## config.mk

```make
export PLATFORM = ihp-sg13g2
export DESIGN_NAME = mem_stage
export DESIGN_NICKNAME = d
export VERILOG_FILES = /design/src/rtl/mem_stage.sv
export SDC_FILE = /design/constraint.sdc
export NUM_CORES = 1
export LEC_CHECK = 0
export ABC_AREA = 1
export BUFFER_PORTS_ARGS = -buffer_cell sg13g2_buf_2
export CAP_MARGIN = 20
export CORE_AREA = 20 20 249 422
export CTS_BUF_LIST = sg13g2_buf_8
export CTS_CLUSTER_SIZE = 7
export DETAILED_ROUTE_END_ITERATION = 7
export DIE_AREA = 0 0 269 442
export HOLD_SLACK_MARGIN = 0.05
export PLACE_DENSITY = 0.39
export SYNTH_ARGS = -nofsm -noshare
export SYNTH_HDL_FRONTEND = slang
export SYNTH_SLANG_ARGS = --single-unit
export TNS_END_PERCENT = 30
```

## constraint.sdc

```tcl
create_clock -name clk -period 1.4 [get_ports clk]
set_input_delay 0.14 -clock clk [delete_from_list [all_inputs] [get_ports clk]]
set_output_delay 0.14 -clock clk [all_outputs]
set_load 0.02 [all_outputs]
```

## src/rtl/mem_stage.sv

```systemverilog
// Memory-access stage of the sequential Y86-64 datapath: decodes the access at
// start, moves one 64-bit word as eight little-endian byte beats, reports valM/stat.
module mem_stage #(
    parameter int unsigned MEM_WORDS = 1024
) (
    input  logic        clk,
    input  logic        rst_n,
    input  logic        start,
    input  logic [3:0]  icode,
    input  logic [63:0] valE,
    input  logic [63:0] valA,
    input  logic [63:0] valP,
    output logic        busy,
    output logic        done,
    output logic [63:0] valM,
    output logic [1:0]  stat,
    output logic        mem_req,
    output logic        mem_we,
    output logic [63:0] mem_addr,
    output logic [7:0]  mem_wdata,
    input  logic [7:0]  mem_rdata,
    input  logic        mem_ack
);

    typedef enum logic [1:0] {
        S_IDLE = 2'd0,
        S_XFER = 2'd1,
        S_DONE = 2'd2
    } state_t;

    localparam logic [1:0] STAT_AOK = 2'b00;
    localparam logic [1:0] STAT_HLT = 2'b01;
    localparam logic [1:0] STAT_ADR = 2'b10;
    localparam logic [1:0] STAT_INS = 2'b11;

    state_t      state_q, state_d;
    logic [2:0]  beat_q, beat_d;
    logic [60:0] addr_q, addr_d;
    logic [63:0] wdata_q, wdata_d;
    logic        we_q, we_d;
    logic        rd_q, rd_d;
    logic [63:0] shadow_q, shadow_d;
    logic [63:0] valm_q, valm_d;
    logic [1:0]  stat_q, stat_d;

    logic        dec_acc_s;
    logic        dec_we_s;
    logic [63:0] dec_addr_s;
    logic [63:0] dec_data_s;
    logic [1:0]  dec_stat_s;
    logic        dec_adr_err_s;

    // Instruction decode: access kind, word address, store data and static status
    always_comb begin
        dec_acc_s  = 1'b0;
        dec_we_s   = 1'b0;
        dec_addr_s = valE;
        dec_data_s = valA;
        dec_stat_s = STAT_AOK;
        case (icode)
            4'h5: dec_acc_s = 1'b1;
            4'h9, 4'hB: begin
                dec_acc_s  = 1'b1;
                dec_addr_s = valA;
            end
            4'h4, 4'hA: begin
                dec_acc_s = 1'b1;
                dec_we_s  = 1'b1;
            end
            4'h8: begin
                dec_acc_s  = 1'b1;
                dec_we_s   = 1'b1;
                dec_data_s = valP;
            end
            4'h0: dec_stat_s = STAT_HLT;
            4'h1, 4'h2, 4'h3, 4'h6, 4'h7: dec_stat_s = STAT_AOK;
            default: dec_stat_s = STAT_INS;
        endcase
    end

    // Full 64-bit compare so huge addresses cannot alias into range
    assign dec_adr_err_s = dec_acc_s && (dec_addr_s >= 64'(MEM_WORDS));

    // Next-state logic for the access sequencer
    always_comb begin
        state_d  = state_q;
        beat_d   = beat_q;
        addr_d   = addr_q;
        wdata_d  = wdata_q;
        we_d     = we_q;
        rd_d     = rd_q;
        shadow_d = shadow_q;
        valm_d   = valm_q;
        stat_d   = stat_q;
        case (state_q)
            S_IDLE: begin
                if (start) begin
                    addr_d  = dec_addr_s[60:0];
                    wdata_d = dec_data_s;
                    we_d    = dec_we_s;
                    beat_d  = 3'd0;
                    if (dec_acc_s && !dec_adr_err_s) begin
                        state_d = S_XFER;
                        rd_d    = !dec_we_s;
                    end else begin
                        state_d = S_DONE;
                        rd_d    = 1'b0;
                        stat_d  = dec_adr_err_s ? STAT_ADR : dec_stat_s;
                    end
                end else begin
                    state_d = S_IDLE;
                end
            end
            S_XFER: begin
                if (mem_ack) begin
                    if (!we_q) begin
                        shadow_d[{beat_q, 3'b000} +: 8] = mem_rdata;
                    end else begin
                        shadow_d = shadow_q;
                    end
                    beat_d = beat_q + 3'd1;
                    if (beat_q == 3'd7) begin
                        state_d = S_DONE;
                        stat_d  = STAT_AOK;
                    end else begin
                        state_d = S_XFER;
                    end
                end else begin
                    state_d = S_XFER;
                end
            end
            S_DONE: begin
                if (rd_q) begin
                    valm_d = shadow_q;
                end else begin
                    valm_d = valm_q;
                end
                state_d = S_IDLE;
            end
            default: state_d = S_IDLE;
        endcase
    end

    // State and datapath registers
    always_ff @(posedge clk or negedge rst_n) begin
        if (!rst_n) begin
            state_q  <= S_IDLE;
            beat_q   <= 3'd0;
            addr_q   <= 61'd0;
            wdata_q  <= 64'd0;
            we_q     <= 1'b0;
            rd_q     <= 1'b0;
            shadow_q <= 64'd0;
            valm_q   <= 64'd0;
            stat_q   <= STAT_AOK;
        end else begin
            state_q  <= state_d;
            beat_q   <= beat_d;
            addr_q   <= addr_d;
            wdata_q  <= wdata_d;
            we_q     <= we_d;
            rd_q     <= rd_d;
            shadow_q <= shadow_d;
            valm_q   <= valm_d;
            stat_q   <= stat_d;
        end
    end

    // Outputs decode straight from state so reset drops mem_req immediately
    assign busy      = (state_q != S_IDLE);
    assign done      = (state_q == S_DONE);
    assign mem_req   = (state_q == S_XFER);
    assign mem_we    = mem_req & we_q;
    assign mem_addr  = {addr_q, beat_q};
    assign mem_wdata = wdata_q[{beat_q, 3'b000} +: 8];
    assign valM      = valm_q;
    assign stat      = stat_q;

endmodule

```

==> flow_summary.html, run 1 <==
<table>
<tr><th>Metric</th><th>Value</th></tr>
<tr><th colspan="2">Route</th></tr>
<tr><td>Detailed-route via count</td><td>roughly 13000</td></tr>
<tr><td>DR iter-0 viols</td><td>around 900</td></tr>
<tr><td>Wl on Metal2</td><td>between 40 and 50 mm</td></tr>
<tr><td>Post-detailed-routing wire length</td><td>roughly 81 mm</td></tr>
<tr><td>Residual DRC</td><td>0</td></tr>
<tr><td>Metal4 routed wirelength</td><td>~3.0 mm</td></tr>
<tr><td>Sum of Metal3 wire segment lengths after detailed routing</td><td>between 30 and 40 mm</td></tr>
<tr><td>WL per Instance</td><td>about 38 um</td></tr>
<tr><td>Via-per-instance ratio</td><td>around 6.0</td></tr>
<tr><td>1st-pass router iterations</td><td>4</td></tr>
<tr><td>Count of antenna-violating nets left after detailed routing</td><td>0</td></tr>
<tr><th colspan="2">Place</th></tr>
<tr><td>Placed cell count</td><td>between 1500 and 2000</td></tr>
<tr><td>Final RePlAce weighted congestion</td><td>between 0.6 and 0.7</td></tr>
<tr><td>Worst slack after detailed placement</td><td>-0.714 ns</td></tr>
<tr><td>Input/output buffers</td><td>~350</td></tr>
<tr><td>DPL Wire Length</td><td>67.3 mm</td></tr>
<tr><td>Placed inst area</td><td>27800 um2</td></tr>
<tr><th colspan="2">Logic synthesis</th></tr>
<tr><td>Most common flop cell mapped by yosys</td><td>dfrbpq_1</td></tr>
<tr><td>Post-Synthesis Mean Instance Area</td><td>16.8 um2</td></tr>
<tr><td>Ranking of synthesized cells by area</td><td>dfrbpq_1, nand2_1, mux2_1</td></tr>
<tr><td>Seq cells post-synth</td><td>around 260</td></tr>
<tr><td>Post-Syn Nets</td><td>1552</td></tr>
<tr><td>Yosys Warn Count</td><td>1</td></tr>
<tr><td>Share of synthesized area occupied by flip-flops and latches</td><td>0.568</td></tr>
<tr><td>Cell area after synthesis</td><td>roughly 23000 um2</td></tr>
<tr><td>Synthesized instance count</td><td>~1300</td></tr>
<tr><td>Synth area leader</td><td>dfrbpq_1</td></tr>
<tr><td>Distinct cell type count of the synthesized netlist</td><td>26</td></tr>
<tr><td>Area share of the largest cell type after synthesis</td><td>0.568</td></tr>
<tr><td>Most used standard cell by instance count after synthesis</td><td>nand2_1</td></tr>
<tr><td>List of most frequent post-synthesis cells</td><td>nand2_1, dfrbpq_1, inv_1</td></tr>
<tr><th colspan="2">Final layout</th></tr>
<tr><td>Layout cell share with drive strength beyond 1</td><td>0.269</td></tr>
<tr><td>FILL cells</td><td>approximately 6000</td></tr>
<tr><td>Non-Filler Cell Area, Final</td><td>~32000 um2</td></tr>
<tr><td>Post-layout net count</td><td>between 2000 and 2500</td></tr>
<tr><td>Multi-input combinational cell area</td><td>about 8200 um2</td></tr>
<tr><td>Final non-filler cell total</td><td>2120</td></tr>
<tr><td>Post-layout utilization of the core</td><td>0.350</td></tr>
<tr><td>Growth of design area from synthesis to finish</td><td>40.5%</td></tr>
<tr><td>Footprint of the flip-flops and latches</td><td>between 10000 and 15000 um2</td></tr>
<tr><th colspan="2">Clock tree</th></tr>
<tr><td>Clock input transition at the sequential cells of the worst setup and hold paths</td><td>~0.03 ns</td></tr>
<tr><td>Sink Count</td><td>about 260</td></tr>
<tr><td>Number of buffers on the longest clock path</td><td>3</td></tr>
<tr><td>H-tree depth</td><td>3</td></tr>
<tr><td>CTS tree</td><td>done</td></tr>
<tr><td>Number of buffers inserted during clock tree synthesis</td><td>between 40 and 50</td></tr>
<tr><td>Clock network latency to the later pin of the worst-skew pair</td><td>roughly 0.30 ns</td></tr>
<tr><td>Clock tree root driver cell</td><td>buf_8</td></tr>
<tr><th colspan="2">STA</th></tr>
<tr><td>Tightest Pin Transition</td><td>about 0.35 ns</td></tr>
<tr><td>Max-slew violation total from the final report</td><td>0</td></tr>
<tr><td>Slew headroom</td><td>0.862</td></tr>
<tr><td>Setup violations, final</td><td>6</td></tr>
<tr><td>Setup slack after layout</td><td>-0.206 ns</td></tr>
<tr><td>RSZ-0062 raised after global routing</td><td>yes</td></tr>
<tr><td>Tmin final</td><td>about 1.6 ns</td></tr>
<tr><td>Setup skew after layout</td><td>~0.010 ns</td></tr>
<tr><td>Count of final hold-check violations</td><td>0</td></tr>
<tr><td>Achievable Freq</td><td>roughly 620 MHz</td></tr>
<tr><td>Max-fanout violation count</td><td>1</td></tr>
<tr><td>Final period util</td><td>1.15</td></tr>
<tr><th colspan="2">Critical path</th></tr>
<tr><td>Cell breakdown of the critical path</td><td>buf_16 &gt; inv_8 &gt; buf_1 &gt; buf_1 &gt; buf_1 &gt; buf_1 &gt; buf_1 &gt; buf_1 &gt; buf_1 &gt; buf_1 &gt; buf_1 &gt; buf_1 &gt; buf_1 &gt; buf_1 &gt; buf_1 &gt; buf_1 &gt; buf_1 &gt; buf_1 &gt; buf_1 &gt; nand3_1 &gt; a21oi_1 &gt; nand3_1 &gt; nand2_2</td></tr>
<tr><td>Startpoint of the worst setup timing path</td><td>icode[2]</td></tr>
<tr><td>Required @ worst endpoint</td><td>1.59 ns</td></tr>
<tr><td>Worst path slowest cell</td><td>nand3_1</td></tr>
<tr><td>WS Path Type</td><td>input pin to flip-flop</td></tr>
<tr><td>Arr. time, crit path</td><td>roughly 1.8 ns</td></tr>
<tr><td>Buffering stage count on the worst path with inverters included</td><td>19</td></tr>
<tr><td>Library cell appearing most often on the critical path</td><td>buf_1</td></tr>
<tr><td>Top delay family on crit path</td><td>buffers and inverters</td></tr>
<tr><td>Critical Path Start Type</td><td>input pin</td></tr>
<tr><td>Type of element capturing the critical path</td><td>flip-flop</td></tr>
<tr><td>Critical register-to-register path startpoint</td><td>state_q[1]$_DFF_PN0_</td></tr>
<tr><td>Maximum fanout along the worst path</td><td>2</td></tr>
<tr><td>Longest individual stage delay on the worst path</td><td>roughly 0.11 ns</td></tr>
<tr><th colspan="2">GRT</th></tr>
<tr><td>Total congestion overflow after global routing</td><td>0</td></tr>
<tr><td>Via count of the first global-routing pass</td><td>about 13000</td></tr>
<tr><td>Overall track demand over capacity in global routing</td><td>0.0873</td></tr>
<tr><td>Antenna violations before repair</td><td>0</td></tr>
<tr><td>Largest net degree at the start of global routing</td><td>9</td></tr>
<tr><td>Wire length of the first global-routing pass</td><td>around 110 mm</td></tr>
<tr><th colspan="2">Pwr</th></tr>
<tr><td>Switch share</td><td>0.200</td></tr>
<tr><td>Switching Power</td><td>3.62 mW</td></tr>
<tr><td>Maximum vdd ir drop</td><td>about 13 mV</td></tr>
<tr><td>Part of the total power dissipated in combinational logic</td><td>0.127</td></tr>
<tr><td>Internal Dissipation</td><td>14.4 mW</td></tr>
<tr><td>Share of total power in the clock network</td><td>0.262</td></tr>
<tr><td>PwrDens</td><td>569 nW/um2</td></tr>
<tr><td>Sequential power share</td><td>0.612</td></tr>
<tr><td>Static Leakage</td><td>approximately 3900 nW</td></tr>
<tr><th colspan="2">Outcome</th></tr>
<tr><td>Run status</td><td>finished with violations</td></tr>
<tr><td>Failing checks</td><td>max-fanout violations, negative setup slack</td></tr>
<tr><th colspan="2">Floorplanning</th></tr>
<tr><td>Core box area</td><td>between 90000 and 100000 um2</td></tr>
<tr><td>Num rows</td><td>between 100 and 150</td></tr>
<tr><td>Die Height</td><td>442 um</td></tr>
<tr><td>Tap cells</td><td>0</td></tr>
<tr><td>Starting utilization of the core area</td><td>0.249</td></tr>
<tr><td>IO Pins</td><td>350</td></tr>
<tr><td>Total Die Area</td><td>between 100000 and 150000 um2</td></tr>
<tr><td>Die Wd</td><td>between 200 and 300 um</td></tr>
<tr><th colspan="2">Job</th></tr>
<tr><td>Count of maximum capacitance violations</td><td>0</td></tr>
<tr><th colspan="2">Hold path</th></tr>
<tr><td>HP Start</td><td>valA[58]</td></tr>
<tr><td>Worst hold path class</td><td>input pin to flip-flop</td></tr>
</table>
[worst paths after layout]
path | slack (ns) | cells after the start | endpoint
setup / recovery | -0.21 | 23 | stat[0]$_DFFE_PN0P_
hold / removal | 0.09 | 3 | wdata_q[58]$_DFFE_PN0P_
setup reg to reg | 0.13 | 8 | addr_q[48]$_DFFE_PN0P_
hold reg to reg | 0.29 | 2 | shadow_q[17]$_DFFE_PN0P_
max in group asynchronous | 0.41 | 5 | valM[40]$_DFFE_PN0P_
min in group asynchronous | 0.46 | 2 | addr_q[41]$_DFFE_PN0P_
[placed cells by master (no fill, tap or decap), types with 3 or more instances in the layout]
cell type	netlist	layout
nor2_1	103	87
nand2_1	270	256
buf_16	3	6
buf_2	6	391
a21oi_1	130	128
nand2_2	9	23
buf_4	3	28
inv_1	136	131
a21oi_2	1	3
nor2b_1	5	4
nor2_2	6	22
dlygate4sd3_1	0	117
dfrbpq_1	262	260
nand3b_1	5	5
o21ai_1	94	94
a22oi_1	86	86
inv_2	0	4
nor3_1	3	3
nand3_1	22	22
buf_8	7	87
mux2_1	75	75
a221oi_1	16	16
nand2b_1	32	32
buf_1	65	229
[final cells by class]
cell class | instances | area share
multi-input cells | 861 | 0.260
inverters | 137 | 0.0247
diodes | 1 | 0.000172
flip-flops and latches | 262 | 0.405
clock buffers | 50 | 0.0372
clock inverters | 1 | 0.000172
repair buffers | 808 | 0.273
[logic make-up (layout without fill, tap and decap cells)]
| logic type | after synthesis | count (layout) | share of synthesized area |
|---|---|---|---|
| other | 0 | 1 | 0 |
| AND/OR/NAND/NOR | 458 | 458 | 0.157 |
| AO/OA/AOI/OAI | 328 | 328 | 0.143 |
| flip-flops | 262 | 262 | 0.568 |
| multiplexers | 75 | 75 | 0.0603 |
| buffers and inverters | 221 | 996 | 0.0721 |
[per-stage QoR]
stage	hold slack (ns)	power (mW)	TNS (ns)
after floorplan	0.237	11.9	0
after detailed placement	0.281	13.2	-6.67
final	0.0851	18.1	-0.361
after global placement	0.277	13.2	-4.80
after CTS	0.0513	18.1	-0.254
after global routing	0.0508	18.7	-1.38
[state kept, by name, indices dropped and copies added (netlist names), 2 cells and up]
name	flops
shadow_q	64
valM	64
wdata_q	64
addr_q	61
beat_q	3
stat	2
state_q	2
[routing by layer]
| layer | vias up | part of all wire | GRT usage |
|---|---|---|---|
| Metal5 | - | 0.00050 | 0 |
| Metal4 | 4 | 0.037 | 0.000574 |
| Metal3 | 368 | 0.43 | 0.133 |
| Metal2 | 6015 | 0.53 | 0.225 |
| Metal1 | 6231 | - | - |
[worst reg2reg max path, stage delays in order, from the launching register on]
cell and delay (ns):
dfrbpq_1 0.19, inv_1 0.05, nand2_1 0.13, nor2b_2 0.08, buf_2 0.15, buf_8 0.12
buf_2 0.16, buf_1 0.12, mux2_1 0.16
[power groups by stage]
stage | registers (mW) | clock network [mW] | logic [mW]
2_1_floorplan | 11.2 | 0 | 0.699
6_report | 11.1 | 4.73 | 2.29
3_5_place_dp | 11.1 | 0 | 2.00
3_3_place_gp | 11.1 | 0 | 2.01
4_1_cts | 11.1 | 4.80 | 2.24
5_1_grt | 11.1 | 5.11 | 2.50
[timing repair]
action / CTS / global route
endpoints found under the hold margin: 72 / 9
setup buffers: 24 / 24
setup endpoints to repair: 13 / 38
pin swaps: 11 / 20
hold buffers: 112 / 5
gates resized for setup: 37 / 58
Note: power is estimated with default switching activity, not from simulation.
==> inputs of run 2 (changes only) <==
- CORE_AREA: 20 20 249 422 -> 20 20 175 293
- DIE_AREA: 0 0 269 442 -> 0 0 195 313
- PLACE_DENSITY: 0.39 -> 0.79
==> flow_summary.html, run 2 (synthesized netlist as in run 1, its figures left out) <==
<table>
<tr><th>Metric</th><th>Value</th></tr>
<tr><th colspan="2">Outcome</th></tr>
<tr><td>Run status</td><td>finished with violations</td></tr>
<tr><td>Failing checks</td><td>negative setup slack</td></tr>
<tr><th colspan="2">Floorplanning</th></tr>
<tr><td>Die Wd</td><td>~200 um</td></tr>
<tr><td>Die Height</td><td>313 um</td></tr>
<tr><td>Total Die Area</td><td>approximately 61000 um2</td></tr>
<tr><td>Starting utilization of the core area</td><td>0.545</td></tr>
<tr><td>Num rows</td><td>71</td></tr>
<tr><td>Tap cells</td><td>0</td></tr>
<tr><td>Core box area</td><td>~41000 um2</td></tr>
<tr><td>IO Pins</td><td>350</td></tr>
<tr><th colspan="2">Critical path</th></tr>
<tr><td>Longest individual stage delay on the worst path</td><td>0.16 ns</td></tr>
<tr><td>Required @ worst endpoint</td><td>roughly 1.6 ns</td></tr>
<tr><td>Worst r2r path cells</td><td>17</td></tr>
<tr><td>Top delay family on crit path</td><td>simple AND/OR/NAND/NOR gates</td></tr>
<tr><td>Type of element capturing the critical path</td><td>flip-flop</td></tr>
<tr><td>Startpoint of the worst setup timing path</td><td>icode[2]</td></tr>
<tr><td>Arr. time, crit path</td><td>1.74 ns</td></tr>
<tr><td>Buffering stage count on the worst path with inverters included</td><td>8</td></tr>
<tr><td>Maximum fanout along the worst path</td><td>8</td></tr>
<tr><td>Critical register-to-register path startpoint</td><td>beat_q[1]$_DFFE_PN0P_</td></tr>
<tr><td>Reg2Reg Capture Point</td><td>beat_q[1]$_DFFE_PN0P_</td></tr>
<tr><td>Worst path slowest cell</td><td>nand3_1</td></tr>
<tr><td>Library cell appearing most often on the critical path</td><td>nand2_2</td></tr>
<tr><td>Critical Path Start Type</td><td>input pin</td></tr>
<tr><td>Register-to-Register Setup Slack</td><td>-0.08 ns</td></tr>
<tr><td>WS Path Type</td><td>input pin to flip-flop</td></tr>
<tr><td>Cell breakdown of the critical path</td><td>buf_16 &gt; inv_8 &gt; nand3_1 &gt; buf_8 &gt; buf_16 &gt; buf_16 &gt; buf_16 &gt; o21ai_1 &gt; buf_2 &gt; nand2_2 &gt; nor2_2 &gt; buf_2 &gt; nand2_2 &gt; nor2_2 &gt; nand2_2 &gt; nor2_2 &gt; a21oi_2 &gt; nand2_2 &gt; nand2_2</td></tr>
<tr><th colspan="2">STA</th></tr>
<tr><td>Setup slack after layout</td><td>-0.165 ns</td></tr>
<tr><td>Tightest Pin Transition</td><td>0.316 ns</td></tr>
<tr><td>Slew headroom</td><td>0.874</td></tr>
<tr><td>Tmin final</td><td>around 1.6 ns</td></tr>
<tr><td>Setup violations, final</td><td>15</td></tr>
<tr><td>Final period util</td><td>1.12</td></tr>
<tr><td>Setup skew after layout</td><td>0.0105 ns</td></tr>
<tr><td>RSZ-0062 raised after global routing</td><td>yes</td></tr>
<tr><td>Max-slew violation total from the final report</td><td>0</td></tr>
<tr><td>Achievable Freq</td><td>around 640 MHz</td></tr>
<tr><td>Max-fanout violation count</td><td>0</td></tr>
<tr><td>Worst hold margin</td><td>between 0.06 and 0.07 ns</td></tr>
<tr><td>Post-Route Setup TNS</td><td>-1.55 ns</td></tr>
<tr><td>Count of final hold-check violations</td><td>0</td></tr>
<tr><th colspan="2">Route</th></tr>
<tr><td>Count of antenna-violating nets left after detailed routing</td><td>0</td></tr>
<tr><td>DR iter-0 viols</td><td>1343</td></tr>
<tr><td>Via-per-instance ratio</td><td>6.56</td></tr>
<tr><td>Residual DRC</td><td>0</td></tr>
<tr><td>Post-detailed-routing wire length</td><td>~73 mm</td></tr>
<tr><td>1st-pass router iterations</td><td>7</td></tr>
<tr><td>Detailed-route via count</td><td>~14000</td></tr>
<tr><td>WL per Instance</td><td>around 35 um</td></tr>
<tr><th colspan="2">Final layout</th></tr>
<tr><td>Growth of design area from synthesis to finish</td><td>36.3%</td></tr>
<tr><td>FILL cells</td><td>1617</td></tr>
<tr><td>Number of inserted diodes</td><td>0</td></tr>
<tr><td>Commonest non-fill, non-tap cell in the layout</td><td>buf_2</td></tr>
<tr><td>Commonest non-fill, non-tap cells in the layout</td><td>buf_2, dfrbpq_1, nand2_1</td></tr>
<tr><td>Layout cell share with drive strength beyond 1</td><td>0.278</td></tr>
<tr><td>Final non-filler cell total</td><td>between 2000 and 2500</td></tr>
<tr><td>Non-Filler Cell Area, Final</td><td>roughly 31000 um2</td></tr>
<tr><td>Post-layout net count</td><td>roughly 2300</td></tr>
<tr><th colspan="2">Clock tree</th></tr>
<tr><td>Clock tree root driver cell</td><td>buf_8</td></tr>
<tr><td>Number of buffers on the longest clock path</td><td>3</td></tr>
<tr><td>CTS tree</td><td>done</td></tr>
<tr><td>H-tree depth</td><td>3</td></tr>
<tr><td>Clock input transition at the sequential cells of the worst setup and hold paths</td><td>~0.03 ns</td></tr>
<tr><td>Number of buffers inserted during clock tree synthesis</td><td>47</td></tr>
<tr><td>Sink Count</td><td>262</td></tr>
<tr><td>Clock network latency to the later pin of the worst-skew pair</td><td>about 0.29 ns</td></tr>
<tr><th colspan="2">Place</th></tr>
<tr><td>Input/output buffers</td><td>349</td></tr>
<tr><td>Placed inst area</td><td>about 27000 um2</td></tr>
<tr><td>Final RePlAce weighted congestion</td><td>0.656</td></tr>
<tr><td>Placed cell count</td><td>1880</td></tr>
<tr><td>DPL Wire Length</td><td>around 53 mm</td></tr>
<tr><th colspan="2">Pwr</th></tr>
<tr><td>Maximum vdd ir drop</td><td>9.77 mV</td></tr>
<tr><td>Static Leakage</td><td>between 900 and 1000 nW</td></tr>
<tr><td>PwrDens</td><td>577 nW/um2</td></tr>
<tr><td>Total power</td><td>~18 mW</td></tr>
<tr><th colspan="2">Hold path</th></tr>
<tr><td>HP Start</td><td>valP[12]</td></tr>
<tr><td>Depth of the worst hold-timing path</td><td>3</td></tr>
<tr><td>Hold Path Sink</td><td>wdata_q[12]$_DFFE_PN0P_</td></tr>
<tr><td>Worst hold path class</td><td>input pin to flip-flop</td></tr>
<tr><th colspan="2">GRT</th></tr>
<tr><td>Overall track demand over capacity in global routing</td><td>0.151</td></tr>
<tr><td>Largest net degree at the start of global routing</td><td>9</td></tr>
<tr><td>Via count of the first global-routing pass</td><td>roughly 13000</td></tr>
<tr><td>Antenna violations before repair</td><td>0</td></tr>
<tr><td>Total congestion overflow after global routing</td><td>0</td></tr>
<tr><td>Wire length of the first global-routing pass</td><td>roughly 100 mm</td></tr>
<tr><th colspan="2">Job</th></tr>
<tr><td>Count of maximum capacitance violations</td><td>0</td></tr>
</table>
==> run 2: cell count changes in the layout (fill, tap and decap cells not counted), moves of 3 or more <==
| cell | previous run | this run |
|---|---|---|
| dlygate4sd3_1 | 117 | 73 |
| buf_4 | 28 | 15 |
| nand2_1 | 256 | 247 |
| nand2_2 | 23 | 32 |
| buf_1 | 229 | 237 |
| buf_8 | 87 | 81 |
| nor2_1 | 87 | 82 |
| nor2_2 | 22 | 27 |
| buf_2 | 391 | 394 |
| inv_1 | 131 | 128 |
==> run 2: worst max path at each step <==
stage | end | depth (start not counted)
after global placement | stat[1]$_DFFE_PN0P_ | 16
after CTS | mem_wdata[1] | 8
after floorplan | stat[1]$_DFFE_PN0P_ | 13
after detailed placement | stat[1]$_DFFE_PN0P_ | 18
final | stat[1]$_DFFE_PN0P_ | 19
after global routing | mem_wdata[0] | 7
==> run 2: power breakdown <==
part	internal (mW)	switching (mW)
logic	0.912	1.25
registers	10.8	0.255
clock network	2.58	1.98
==> run 2: through the flow <==
stage                     setup slack (ns)  utilization
after floorplan                     0.0968            -
after global placement              -0.273        0.658
after CTS                          -0.0692        0.730
after detailed placement            -0.500        0.659
after global routing                -0.199        0.742
final                               -0.165        0.742
==> run 2: final cells by class <==
cell class,count,area [um2],share of cell area
Multi-Input combinational cell,861,8310,0.270
Inverter,137,787,0.0256
Clock buffer,49,1160,0.0375
Clock inverter,1,10.9,0.000354
Sequential cell,262,12800,0.417
Timing Repair Buffer,756,7690,0.250
==> run 2: tightest hold or removal path: stages <==
cell and delay, ns:
buf_2 0.06, nand2_1 0.06, a22oi_1 0.06
==> run 2: what timing repair did <==
action                                 in CTS  in global routing
hold buffers                               73                  0
resized for setup                          48                 76
setup buffers                              49                 22
pin swaps                                  25                 36
endpoints found under the hold margin      70                  0
setup endpoints to repair                  28                 84
==> run 2: routing by layer <==
layer   part of all wire  up-vias  GRT usage  routed length [um]
Metal1                 -     6151          -                   -
Metal2              0.48     6382      0.391               34900
Metal3              0.40      991      0.207               28900
Metal4              0.12       35     0.0326                9060
Metal5            0.0016        -          0                 119
